--- src/rtl/filter_pkg.sv ---
// Shared types and constants for the filter window controller: FSM states,
// the packed window descriptor, the reset window and the window legality rule.
package filter_pkg;

    localparam int FWC_GAMMA_CYCLE_WIDTH = 16;
    localparam int FWC_PW                = $clog2(FWC_GAMMA_CYCLE_WIDTH);

    typedef enum logic {
        IDLE = 1'b0,
        RUN  = 1'b1
    } fwc_state_t;

    typedef struct packed {
        logic [FWC_PW-1:0] lo;
        logic [FWC_PW-1:0] hi;
    } win_cfg_t;

    // Widest window: opens one phase after grst and closes on the last phase.
    localparam win_cfg_t FWC_DEFAULT_WIN = '{
        lo: FWC_PW'(1),
        hi: FWC_PW'(FWC_GAMMA_CYCLE_WIDTH - 1)
    };

    // lo must stay clear of the grst phase and the window may not run past the gamma.
    function automatic logic win_cfg_legal(input win_cfg_t w);
        logic w_hi_ok;
        w_hi_ok = (FWC_GAMMA_CYCLE_WIDTH == (1 << FWC_PW)) ||
                  (int'(w.hi) < FWC_GAMMA_CYCLE_WIDTH);
        return (w.lo != '0) && (w.lo <= w.hi) && w_hi_ok;
    endfunction

endpackage

--- src/rtl/win_cfg_buf.sv ---
// Double-buffered window register: legal windows are written straight into the
// active pair while idle, and parked in a shadow until the next gamma boundary while running.
module win_cfg_buf
    import filter_pkg::*;
(
    input  logic     clk,
    input  logic     rst,
    input  logic     i_run,
    input  logic     i_boundary,
    input  logic     i_cfg_valid,
    input  win_cfg_t i_cfg,
    output logic     o_cfg_ready,
    output logic     o_cfg_err,
    output win_cfg_t o_active
);

    win_cfg_t r_active;
    win_cfg_t r_shadow;
    logic     r_shd_vld;
    logic     r_cfg_err;

    logic     w_accept;
    logic     w_legal;
    logic     w_load_shadow;
    logic     w_load_direct;
    logic     w_drain;

    assign o_cfg_ready   = !i_run || !r_shd_vld;
    assign w_accept      = i_cfg_valid && o_cfg_ready;
    assign w_legal       = win_cfg_legal(i_cfg);
    assign w_load_shadow = w_accept && w_legal && i_run;
    assign w_load_direct = w_accept && w_legal && !i_run;

    // A parked window drains on a gamma boundary, or at once if sequencing stopped
    // on the same boundary that accepted it.
    assign w_drain = r_shd_vld && (i_boundary || !i_run);

    always_ff @(posedge clk) begin
        if (rst) begin
            r_active  <= FWC_DEFAULT_WIN;
            r_shd_vld <= 1'b0;
            r_cfg_err <= 1'b0;
        end else begin
            r_cfg_err <= w_accept && !w_legal;

            if (w_load_direct) begin
                r_active <= i_cfg;
            end else if (w_drain) begin
                r_active <= r_shadow;
            end

            if (w_load_shadow) begin
                r_shd_vld <= 1'b1;
            end else if (w_drain) begin
                r_shd_vld <= 1'b0;
            end
        end
    end

    // NOTE: the shadow data has no reset; it is only ever read while r_shd_vld is set.
    always_ff @(posedge clk) begin
        if (w_load_shadow) begin
            r_shadow <= i_cfg;
        end
    end

    assign o_cfg_err = r_cfg_err;
    assign o_active  = r_active;

endmodule

--- src/rtl/filter_window_ctrl.sv ---
// Gamma sequencer for rising-edge filters sharing one window: frames gammas with
// grst, steps sel_greater/sel_lesser at the active lo/hi phases, counts gammas.
module filter_window_ctrl
    import filter_pkg::*;
#(
    parameter int GAMMA_CYCLE_WIDTH = FWC_GAMMA_CYCLE_WIDTH,
    parameter int PW                = $clog2(GAMMA_CYCLE_WIDTH),
    parameter int CNT_W             = 16
) (
    input  logic             aclk,
    input  logic             rst,
    input  logic             start,
    input  logic             stop,
    input  logic             cfg_valid,
    input  logic [PW-1:0]    cfg_lo,
    input  logic [PW-1:0]    cfg_hi,
    output logic             cfg_ready,
    output logic             cfg_err,
    output logic             grst,
    output logic             sel_greater,
    output logic             sel_lesser,
    output logic             gamma_done,
    output logic             busy,
    output logic [CNT_W-1:0] gamma_cnt
);

    localparam logic [PW-1:0] PH_LAST = PW'(GAMMA_CYCLE_WIDTH - 1);

    fwc_state_t       r_state;
    fwc_state_t       w_state_nxt;
    logic [PW-1:0]    r_ph;
    logic             r_stop_pend;
    logic [CNT_W-1:0] r_gamma_cnt;

    logic             w_run;
    logic             w_boundary;
    win_cfg_t         w_cfg_in;
    win_cfg_t         w_active;

    assign w_run      = (r_state == RUN);
    assign w_boundary = w_run && (r_ph == PH_LAST);
    assign w_cfg_in   = '{lo: cfg_lo, hi: cfg_hi};

    win_cfg_buf u_win_cfg_buf (
        .clk         (aclk),
        .rst         (rst),
        .i_run       (w_run),
        .i_boundary  (w_boundary),
        .i_cfg_valid (cfg_valid),
        .i_cfg       (w_cfg_in),
        .o_cfg_ready (cfg_ready),
        .o_cfg_err   (cfg_err),
        .o_active    (w_active)
    );

    // NOTE: state is updated with non-blocking assignments so every register samples pre-edge values.
    always_ff @(posedge aclk) begin
        if (rst) begin
            r_state <= IDLE;
        end else begin
            r_state <= w_state_nxt;
        end
    end

    // NOTE: the default assignment first keeps this block free of inferred latches.
    always_comb begin
        w_state_nxt = r_state;
        unique case (r_state)
            IDLE: if (start) w_state_nxt = RUN;
            RUN:  if (w_boundary && r_stop_pend && !start) w_state_nxt = IDLE;
            default: w_state_nxt = IDLE;
        endcase
    end

    always_comb begin
        grst        = 1'b1;
        sel_greater = 1'b0;
        sel_lesser  = 1'b0;
        gamma_done  = 1'b0;
        busy        = 1'b0;
        if (w_run) begin
            grst        = (r_ph == '0);
            sel_greater = (r_ph >= w_active.lo);
            sel_lesser  = (r_ph >= w_active.hi);
            gamma_done  = (r_ph == PH_LAST);
            busy        = 1'b1;
        end
    end

    // Phase sits at 0 whenever idle, so entering RUN always begins a fresh gamma.
    always_ff @(posedge aclk) begin
        if (rst) begin
            r_ph        <= '0;
            r_stop_pend <= 1'b0;
            r_gamma_cnt <= '0;
        end else begin
            if (w_run && !w_boundary) begin
                r_ph <= r_ph + PW'(1);
            end else begin
                r_ph <= '0;
            end

            // start cancels a pending stop, even when both land in one cycle.
            if (!w_run || start) begin
                r_stop_pend <= 1'b0;
            end else if (w_boundary && r_stop_pend) begin
                r_stop_pend <= 1'b0;
            end else if (stop) begin
                r_stop_pend <= 1'b1;
            end

            if (w_boundary) begin
                r_gamma_cnt <= r_gamma_cnt + CNT_W'(1);
            end
        end
    end

    assign gamma_cnt = r_gamma_cnt;

endmodule

--- config.mk ---
export PLATFORM = ihp-sg13g2
export DESIGN_NAME = filter_window_ctrl
export DESIGN_NICKNAME = d
export VERILOG_FILES = /design/src/rtl/filter_pkg.sv /design/src/rtl/win_cfg_buf.sv /design/src/rtl/filter_window_ctrl.sv
export SDC_FILE = /design/constraint.sdc
export NUM_CORES = 1
export LEC_CHECK = 0
export BUFFER_PORTS_ARGS = -buffer_cell sg13g2_buf_2
export CELL_PAD_IN_SITES_DETAIL_PLACEMENT = 1
export CELL_PAD_IN_SITES_GLOBAL_PLACEMENT = 1
export CORE_MARGIN = 22
export CORE_UTILIZATION = 49
export CTS_BUF_LIST = sg13g2_buf_16
export DETAILED_ROUTE_END_ITERATION = 8
export PLACE_DENSITY = 0.95
export SLEW_MARGIN = 10
export SYNTH_ARGS = -nofsm -noshare
export SYNTH_HDL_FRONTEND = slang
export SYNTH_HIERARCHICAL = 1
export SYNTH_SLANG_ARGS = --single-unit
--- constraint.sdc ---
create_clock -name aclk -period 3.8 [get_ports aclk]
set_clock_uncertainty 0.05 [all_clocks]
set_input_delay 0.95 -clock aclk [delete_from_list [all_inputs] [get_ports aclk]]
set_output_delay 0.95 -clock aclk [all_outputs]
set_load 0.02 [all_outputs]
==> results.sh, run 1 <==
export IMPL_post_cts_resize_count=0
export IMPL_path_cells="buf_2 -> nor2b_1 -> a221oi_1 -> a221oi_1 -> nand4_1 -> buf_1 -> mux2_1"
export IMPL_core_mm2=0.00772
export IMPL_die_y_um=133
export IMPL_path_buf_inv=2
export IMPL_cts_tree="done"
export IMPL_layout_cells_non_filler=311
export IMPL_period_share_pct=53.8
export IMPL_holdCritPathClass="reg2reg"
export IMPL_drv_slew=0
export IMPL_hold_buffers=0
export IMPL_hold_start="u_win_cfg_buf/r_shadow[3]"
export IMPL_place_congestion=0.484
export IMPL_powerDensity_mw_per_mm2=241
export IMPL_diodes=0
export IMPL_chipWidth_um=133
export IMPL_dp_cells=302
export IMPL_dr_first_iter_drc_count=97
export IMPL_drive_gt1_share_pct=15.1
export IMPL_cp_slowest_cell="a221oi_1"
export IMPL_muxShareOfSynthArea_pct=7.00
export IMPL_ctsHtreeMaxLevel=3
export IMPL_synthCells=227
export IMPL_min_path_cells=1
export IMPL_detail_route_wl_per_cell_um=27.1
export IMPL_layout_min_cycle_time_ns=2.04
export IMPL_synth_comb_area_leader="simple AND/OR/NAND/NOR gates"
export IMPL_hold_violations=0
export IMPL_crit_top_cell="a221oi_1"
export IMPL_tap_cells=0
export IMPL_fin_area_mm2=0.00485
export IMPL_io_buffers=35
export IMPL_syn2layout_area_growth_pct=24.8
export IMPL_final_core_util_pct=62.8
export IMPL_cp_required_ns=3.79
export IMPL_ys_ff_latch=40
export IMPL_drv_fanout=0
export IMPL_place_hpwl_um=6070
export IMPL_clk_pin_slew_ns=0.02
export IMPL_clk_latency_ns=0.16
export IMPL_status="completed"
export IMPL_ios=36
export IMPL_cp_top_family="simple AND/OR/NAND/NOR gates"
export IMPL_fmax_ghz=0.489
export IMPL_rr_worst_depth=7
export IMPL_final_antenna_net_count=0
export IMPL_slowest_delay_ns=0.24
export IMPL_via_per_inst=6.04
export IMPL_yosysSeqAreaShare_pct=50.4
export IMPL_end_kind="register"
export IMPL_numCtsBuffers=9
export IMPL_track_usage_pct=6.71
export IMPL_cts_max_path_buffers=2
export IMPL_die_area_mm2=0.0177
export IMPL_ir_worst_vdd_mv=1.32
export IMPL_reg2reg_slack_ns=1.98
export IMPL_layout_nets=326
export IMPL_power_leakage_uw=0.170
export IMPL_cts_sinks=40
export IMPL_drc_errors=0
export IMPL_timing_rr_end="u_win_cfg_buf/o_active[5]"
export IMPL_grt_ovfl_total=0
export IMPL_worst_path_max_fanout=8
export IMPL_cap_violations=0
export IMPL_row_count=23
export IMPL_tns_ns=0
export IMPL_drt_wl_total_um=8420
export IMPL_grt_first_pass_wirelength_um=13200
export IMPL_synth_distinct_cells=31
export IMPL_grt_max_degree=9
export IMPL_grt_pass1_vias=1945
export IMPL_cts_setup_buffers=0
export IMPL_synth_compound_area_share_pct=8.21
export IMPL_synth_xor_area_share_pct=3.73
export IMPL_dr_pass1_iters=4
export IMPL_avgSynthCellArea_um2=17.1
export IMPL_r2r_start="r_ph[0]"
export IMPL_cts_root_buf="buf_16"
export IMPL_synth_simple_gate_area_share_pct=25.5
export IMPL_placed_cell_area_mm2=0.00444
export IMPL_yosysWarnings=4
export IMPL_cp_depth=7
export IMPL_ys_flop_type="dfrbpq_1"
export IMPL_antenna_found_initial=0
export IMPL_initial_core_util_pct=50.3
export IMPL_setup_viol=0
export IMPL_vias=1878
export IMPL_relSlewSlack_pct=85.3
export IMPL_fillerInstances=529
export IMPL_worst_slew_pin_slew_ns=0.370
export IMPL_crit_path_start_kind="primary input"
export IMPL_syn_area_mm2=0.00389
export IMPL_rsz0062_at_grt="no"
export IMPL_cp_arrival_ns=2.03
export IMPL_worstSetupPathType="in2reg"
export IMPL_hold_end="u_win_cfg_buf/r_shadow[3]"
-- where the power goes --
group | switching, uW | internal, uW | total, uW
combinational | 36.0 | 31.1 | 67.1
clock | 134 | 343 | 478
sequential | 14.1 | 608 | 622
total | 185 | 983 | 1170
-- per-layer routing --
layer   wire length, um  up-vias  global-route usage (%)  share of wire (%)
Metal1                -      951                       -                  -
Metal2             4990      904                    18.5                 59
Metal3             3290       23                    9.42                 39
Metal4              141        0                  0.0792                1.7
Metal5                0        -                       0                  0
-- cells in the mapped netlist (3+ instances only) --
cell type   n  area, um^2
dfrbpq_1   40        1960
nand2_1    19         138
nand3_1    18         163
nor2_1     17         123
mux2_1     15         272
o21ai_1    15         136
a21oi_1    13         118
inv_1      11        59.9
nand2b_1    9        81.6
nor2b_1     7        63.5
xor2_1      7         102
or2_1       6        54.4
nand4_1     5        54.4
or3_1       5        63.5
or4_1       5        72.6
and4_1      4        58.1
buf_1       4        29.0
a221oi_1    3        43.5
nor3_1      3        27.2
xnor2_1     3        43.5
-- cell usage in the layout (no fill, tap or decap), types with 2 or more instances in the layout --
master	count
dfrbpq_1	40
xor2_1	7
nand4_1	5
mux2_1	15
buf_2	35
nor3_1	3
and2_1	2
buf_16	9
nor2b_1	7
nand2b_1	9
or4_1	5
or3_1	5
a221oi_1	3
and4_1	4
tiehi	40
xnor2_1	3
inv_1	11
nand2_1	19
a21oi_1	13
buf_1	12
and3_1	2
nand3_1	18
o21ai_1	15
or2_1	6
nor2_1	17
a22oi_1	2
-- cell families (layout without fill, tap and decap cells) --
logic type                after synthesis  in the layout
AOI/OAI and AO/OA                      33             33
xor gates and xnor gates               10             10
buffers and inverters                  21             67
DFF                                    40             40
muxes                                  15             15
other                                   2             40
and+or+nand+nor                       106            106
-- registers in the layout, summed over array words and instances (netlist names) --
signal	cells
gamma_cnt	16
r_ph	4
r_state	1
r_stop_pend	1
u_win_cfg_buf/o_active	8
u_win_cfg_buf/o_cfg_err	1
u_win_cfg_buf/r_shadow	8
u_win_cfg_buf/r_shd_vld	1
-- per-stage QoR --
stage / hold WS (ns) / worst slack, ns / power [uW]
CTS: 0.272 / 1.75 / 1170
global placement: 0.260 / 1.74 / 685
finish: 0.269 / 1.76 / 1170
global route: 0.281 / 1.68 / 1190
floorplan: 0.249 / 1.91 / 668
detailed placement: 0.264 / 1.61 / 690
-- cell type report --
class | count | area [um^2] | area share (%)
Multi-Input combinational cell | 164 | 1730 | 35.6
Clock buffer | 9 | 408 | 8.41
Timing Repair Buffer | 47 | 405 | 8.34
Tie cell | 40 | 290 | 5.98
Sequential cell | 40 | 1960 | 40.4
Inverter | 11 | 59.9 | 1.23
-- how the worst max path moves through the flow --
| stage | from | end | slack, ns |
|---|---|---|---|
| 5_1_grt | cfg_hi[3] | u_win_cfg_buf/r_shadow[7] | 1.68 |
| 4_1_cts | r_ph[0] | gamma_done | 1.75 |
| 6_report | cfg_hi[3] | u_win_cfg_buf/r_shadow[7] | 1.76 |
| 3_3_place_gp | cfg_lo[1] | u_win_cfg_buf/r_shadow[6] | 1.74 |
| 3_5_place_dp | cfg_hi[3] | u_win_cfg_buf/r_shadow[7] | 1.61 |
| 2_1_floorplan | cfg_hi[0] | u_win_cfg_buf/r_shadow[0] | 1.91 |
No activity file was read; power rests on OpenSTA's default activity.
==> run 2, diff against run 1 <==
--- a/config.mk
+++ b/config.mk
@@ -5,14 +5,15 @@
 export SDC_FILE = /design/constraint.sdc
 export NUM_CORES = 1
 export LEC_CHECK = 0
+export ABC_AREA = 1
 export BUFFER_PORTS_ARGS = -buffer_cell sg13g2_buf_2
 export CELL_PAD_IN_SITES_DETAIL_PLACEMENT = 1
 export CELL_PAD_IN_SITES_GLOBAL_PLACEMENT = 1
 export CORE_MARGIN = 22
-export CORE_UTILIZATION = 49
+export CORE_UTILIZATION = 44
 export CTS_BUF_LIST = sg13g2_buf_16
 export DETAILED_ROUTE_END_ITERATION = 8
-export PLACE_DENSITY = 0.95
+export PLACE_DENSITY = 0.91
 export SLEW_MARGIN = 10
 export SYNTH_ARGS = -nofsm -noshare
 export SYNTH_HDL_FRONTEND = slang
==> constraint.sdc (replaced) <==
create_clock -name aclk -period 2.1 [get_ports aclk]
set_clock_uncertainty 0.05 [all_clocks]
set_input_delay 0.525 -clock aclk [delete_from_list [all_inputs] [get_ports aclk]]
set_output_delay 0.525 -clock aclk [all_outputs]
set_load 0.02 [all_outputs]
==> run 2 against run 1 <==
Net effect:
- critical path depth decreased by 3
- synthesized cell count grew 17%
- via count up 6.0%
- register-to-register slack got worse by 1.5 ns
- die area up 7.3%
- sequential share of layout area about the same
- synthesized area decreased by 0.33%
- combinational power increased by 85%
- sequential cell count is the same
==> results.sh, run 2 <==
export IMPL_diodes=0
export IMPL_min_path_cells=2
export IMPL_powerDensity_mw_per_mm2=438
export IMPL_layout_cells_non_filler=351
export IMPL_hold_buffers=0
export IMPL_ctsHtreeMaxLevel=3
export IMPL_grt_first_pass_wirelength_um=13700
export IMPL_finalHoldWorstSlack_ns=0.245
export IMPL_cp_slowest_cell="dfrbpq_1"
export IMPL_tns_ns=0
export IMPL_grt_ovfl_total=0
export IMPL_numCtsBuffers=9
export IMPL_cts_sinks=40
export IMPL_dp_cells=342
export IMPL_die_area_mm2=0.0190
export IMPL_fillerInstances=609
export IMPL_worstSetupPathType="reg2out"
export IMPL_rr_worst_depth=8
export IMPL_io_buffers=35
export IMPL_path_cells="nor2b_2 -> nand3_1 -> inv_2 -> buf_2"
export IMPL_clk_pin_slew_ns=0.02
export IMPL_cts_tree="done"
export IMPL_metal2_length_um=4780
export IMPL_regArea_mm2=0.00196
export IMPL_via_per_inst=5.67
export IMPL_row_count=24
export IMPL_ys_ff_latch=40
export IMPL_synth_distinct_cells=28
export IMPL_multi_input_area_mm2=0.00155
export IMPL_syn2layout_area_growth_pct=25.2
export IMPL_clk_latency_ns=0.16
export IMPL_tap_cells=0
export IMPL_yosysWarnings=4
export IMPL_layout_nets=366
export IMPL_wl_metal4_um=339
export IMPL_ios=36
export IMPL_drive_gt1_share_pct=17.4
export IMPL_final_antenna_net_count=0
export IMPL_synth_area_leaders="dfrbpq_1, nand2_1, inv_1, nor2_1, nor3_1"
export IMPL_ir_worst_vdd_mv=2.74
export IMPL_synth_area_leader_cell="dfrbpq_1"
export IMPL_cp_arrival_ns=1.03
export IMPL_grt_pass1_vias=2064
export IMPL_core_mm2=0.00849
export IMPL_final_cell_mix="nand2_1, dfrbpq_1, tiehi, inv_1, buf_2"
export IMPL_post_cts_resize_count=0
export IMPL_hold_violations=0
export IMPL_cp_required_ns=1.52
export IMPL_syn_area_mm2=0.00387
export IMPL_detail_route_wl_per_cell_um=24.3
export IMPL_layout_commonest_cell="nand2_1"
export IMPL_cap_violations=0
export IMPL_power_leakage_uw=0.213
export IMPL_chipWidth_um=138
export IMPL_cts_root_buf="buf_16"
export IMPL_holdCritPathClass="reg2reg"
export IMPL_synth_top_area_share_pct=50.6
export IMPL_dr_first_iter_drc_count=87
export IMPL_synthCells=265
export IMPL_status="completed"
export IMPL_track_usage_pct=6.43
export IMPL_setup_viol=0
export IMPL_cts_setup_buffers=0
export IMPL_period_share_pct=76.4
export IMPL_synth_common_cells="nand2_1, dfrbpq_1, inv_1, nor2_1, nor3_1"
export IMPL_antenna_found_initial=0
export IMPL_worst_slew_pin_slew_ns=0.276
export IMPL_avgSynthCellArea_um2=14.6
export IMPL_worst_path_max_fanout=6
export IMPL_drv_slew=0
export IMPL_drt_wl_total_um=8530
export IMPL_largest_register_ffs=16
export IMPL_cts_max_path_buffers=2
export IMPL_drc_errors=0
export IMPL_crit_path_start_kind="register"
export IMPL_rsz0062_at_grt="no"
export IMPL_grt_max_degree=9
export IMPL_vias=1991
export IMPL_ys_flop_type="dfrbpq_1"
export IMPL_layout_min_cycle_time_ns=1.61
export IMPL_drv_fanout=0
export IMPL_place_congestion=0.501
export IMPL_dr_pass1_iters=4
export IMPL_end_kind="output port"
export IMPL_fmax_ghz=0.623
export IMPL_dr_wl_metal3_um=3410
export IMPL_yosysSeqAreaShare_pct=50.6
export IMPL_initial_core_util_pct=45.6
export IMPL_slowest_delay_ns=0.24
export IMPL_die_y_um=138
export IMPL_synthMostInstantiatedCell="nand2_1"
export IMPL_relSlewSlack_pct=89.0
export IMPL_place_hpwl_um=6090
## run 2: cell types whose count changed in the layout (fill, tap and decap cells not counted), sizes merged, moves of 9 or more
cell,change
nor2,+11
nor3,+18
nand2,+36
mux2,-15
inv,+29
nand4,+9
## run 2: path summary, 6_finish.rpt
check	from	to	slack, ns
worst max-delay path	r_ph[2]	gamma_done	0.49
worst min-delay path	u_win_cfg_buf/r_shadow[1]	u_win_cfg_buf/r_shadow[1]	0.24
worst max register to register	r_ph[2]	gamma_cnt[14]	0.50
worst min register to register	u_win_cfg_buf/r_shadow[1]	u_win_cfg_buf/r_shadow[1]	0.24
## run 2: area by class of cell
class	count	area share [%]
inverters	40	4.90
tie cells	40	5.99
clock buffers	9	8.42
repair buffers	46	8.20
multi-input cells	176	32.1
flip-flops and latches	40	40.4
## run 2: per-layer routing
metal	global-route usage, %	vias to the layer above	share of wire, %
Metal1	-	1033	-
Metal2	18.2	913	56
Metal3	8.61	45	40
Metal4	0.171	0	4.0
Metal5	0	-	0
## run 2: cells by family after synthesis
family	count (synthesis)	share of synthesized area [%]
flops	40	50.6
compound gates	28	7.30
xor+xnor	1	0.375
other cells	2	0.375
buf+inv	47	8.90
simple gates	147	32.5
## run 2: through the flow
step	utilization (%)	instance area [um^2]	worst slack [ns]	total power, uW
floorplan	-	4150	0.726	1200
CTS	57.1	4850	0.468	2130
finish	57.1	4850	0.495	2120
global placement	52.3	4440	0.523	1240
detailed placement	52.3	4440	0.499	1240
global route	57.1	4850	0.319	2180
## run 2: power by group
part / internal (uW) / switching [uW]
clock network: 622 / 255
registers: 1100 / 25.5
logic: 42.3 / 82.0
## run 2: worst max-delay path: cells and delay by family, from the launching register on
family                 cells  cell delay [ns]
DFF                        1             0.24
buffers and inverters      2             0.25
and+or+nand+nor            2             0.38
==> run 3, diff against run 2 <==
==> constraint.sdc (replaced) <==
create_clock -name aclk -period 1.6 [get_ports aclk]
set_clock_uncertainty 0.05 [all_clocks]
set_input_delay 0.4 -clock aclk [delete_from_list [all_inputs] [get_ports aclk]]
set_output_delay 0.4 -clock aclk [all_outputs]
set_load 0.02 [all_outputs]
==> run 3 against run 2 <==
Net effect:
- register-to-register slack got worse by 0.47 ns
- sequential share of layout area fell by 0.79 points
- cell count rose by 3.4%
- highest routed layer unchanged
- first-iteration DRC count rose by 89%
- final area rose by 2.0%
- critical path depth rose by 6
==> results.sh, run 3 (synthesis results as in run 2) <==
export IMPL_reg2reg_slack_ns=0.03
export IMPL_vias=1987
export IMPL_dr_first_iter_drc_count=164
export IMPL_p_sw_uw=461
export IMPL_ir_worst_vdd_mv=2.65
export IMPL_clk_pin_slew_ns=0.02
export IMPL_hold_buffers=0
export IMPL_detail_route_wl_per_cell_um=24.0
export IMPL_layout_min_cycle_time_ns=1.57
export IMPL_hold_violations=0
export IMPL_io_buffers=35
export IMPL_antenna_found_initial=0
export IMPL_die_area_mm2=0.0190
export IMPL_regArea_mm2=0.00196
export IMPL_drt_wl_total_um=8710
export IMPL_crit_top_cell="nor2b_2"
export IMPL_final_cell_mix="nand2_1, dfrbpq_1, tiehi, buf_2, inv_1"
export IMPL_fillerInstances=613
export IMPL_row_count=24
export IMPL_dr_pass1_iters=4
export IMPL_slowest_delay_ns=0.24
export IMPL_p_int_uw=2310
export IMPL_grt_first_pass_wirelength_um=13600
export IMPL_cts_tree="done"
export IMPL_cts_max_path_buffers=2
export IMPL_cts_root_buf="buf_16"
export IMPL_crit_path_start_kind="register"
export IMPL_cp_slowest_cell="nand4_1"
export IMPL_layout_cells_non_filler=363
export IMPL_track_usage_pct=6.35
export IMPL_drv_fanout=0
export IMPL_grt_ovfl_total=0
export IMPL_place_congestion=0.504
export IMPL_die_y_um=138
export IMPL_path_cells="nor2b_2 -> nand3_1 -> buf_4 -> inv_2 -> nand4_1 -> nor3_2 -> buf_1 -> nand2_1 -> nand2b_1 -> nor2b_2"
export IMPL_fmax_ghz=0.639
export IMPL_layout_commonest_cell="nand2_1"
export IMPL_largest_register_ffs=16
export IMPL_initial_core_util_pct=45.6
export IMPL_worst_slew_pin_slew_ns=0.336
export IMPL_ctsHtreeMaxLevel=3
export IMPL_combPwrFrac_pct=5.9
export IMPL_power_frac_clock_pct=41.2
export IMPL_setup_viol=0
export IMPL_end_kind="register"
export IMPL_grt_max_degree=9
export IMPL_cap_violations=0
export IMPL_placed_cell_area_mm2=0.00448
export IMPL_clk_latency_ns=0.16
export IMPL_diodes=0
export IMPL_core_mm2=0.00849
export IMPL_grt_pass1_vias=2112
export IMPL_ios=36
export IMPL_dp_cells=347
export IMPL_cts_sinks=40
export IMPL_holdCritPathClass="reg2reg"
export IMPL_drv_slew=0
export IMPL_drive_gt1_share_pct=17.4
export IMPL_via_per_inst=5.47
export IMPL_relSlewSlack_pct=86.6
export IMPL_layout_nets=378
export IMPL_worst_path_max_fanout=6
export IMPL_chipWidth_um=138
export IMPL_worstSetupPathType="reg2reg"
export IMPL_fin_area_mm2=0.00494
export IMPL_period_share_pct=97.9
export IMPL_powerDensity_mw_per_mm2=561
export IMPL_finalHoldWorstSlack_ns=0.240
export IMPL_p_total_uw=2770
export IMPL_power_share_switching_pct=16.6
export IMPL_tap_cells=0
export IMPL_seq_power_share_pct=52.9
export IMPL_numCtsBuffers=9
export IMPL_final_antenna_net_count=0
export IMPL_power_leakage_uw=0.205
export IMPL_cp_arrival_ns=1.56
export IMPL_syn2layout_area_growth_pct=27.6
export IMPL_drc_errors=0
export IMPL_place_hpwl_um=6170
export IMPL_status="completed"
export IMPL_multi_input_area_mm2=0.00155
export IMPL_cp_required_ns=1.59
[run 3: power groups by stage]
stage          logic [uW]  clock network, uW  registers [uW]
6_report              164               1140            1470
5_1_grt               185               1190            1470
4_1_cts               161               1160            1470
3_5_place_dp          157                  0            1470
3_3_place_gp          148                  0            1470
2_1_floorplan         110                  0            1470
[run 3: stage by stage]
| stage | util [%] | setup TNS, ns | worst slack (ns) |
|---|---|---|---|
| after floorplan | - | 0 | 0.244 |
| after global placement | 52.7 | 0 | 0.0901 |
| after detailed placement | 52.7 | 0 | 0.0502 |
| after CTS | 57.5 | 0 | 0.0485 |
| after global routing | 58.2 | -0.179 | -0.0826 |
| final | 58.2 | 0 | 0.0342 |
[run 3: per-layer routing]
metal	wire (um)	vias to the layer above	global-route usage, %
Metal3	3490	19	9.22
Metal2	5160	917	17.2
Metal1	-	1051	-
Metal4	51	0	0
Metal5	0	-	0
[run 3: final cells by class]
class | count | area share (%)
Multi-Input combinational cell | 176 | 31.4
Timing Repair Buffer | 58 | 9.98
Clock buffer | 9 | 8.26
Sequential cell | 40 | 39.6
Inverter | 40 | 4.81
Tie cell | 40 | 5.87
[run 3: repair_timing]
action                     in CTS  in global routing
setup buffers                   0                  7
setup endpoints to repair       0                  4
resized for setup               0                  0
[run 3: path summary, 6_finish.rpt]
path / cells past startpoint / endpoint / from
min: 2 / u_win_cfg_buf/r_shadow[0] / u_win_cfg_buf/r_shadow[0]
max: 10 / gamma_cnt[14] / r_ph[2]
max reg2reg: 10 / gamma_cnt[14] / r_ph[2]
min reg2reg: 2 / u_win_cfg_buf/r_shadow[0] / u_win_cfg_buf/r_shadow[0]
[run 3: critical path: cells and delay by family (launching register included)]
family | cells | cell delay (ns)
flip-flops | 1 | 0.23
buffers and inverters | 3 | 0.27
AND/OR/NAND/NOR | 7 | 0.87
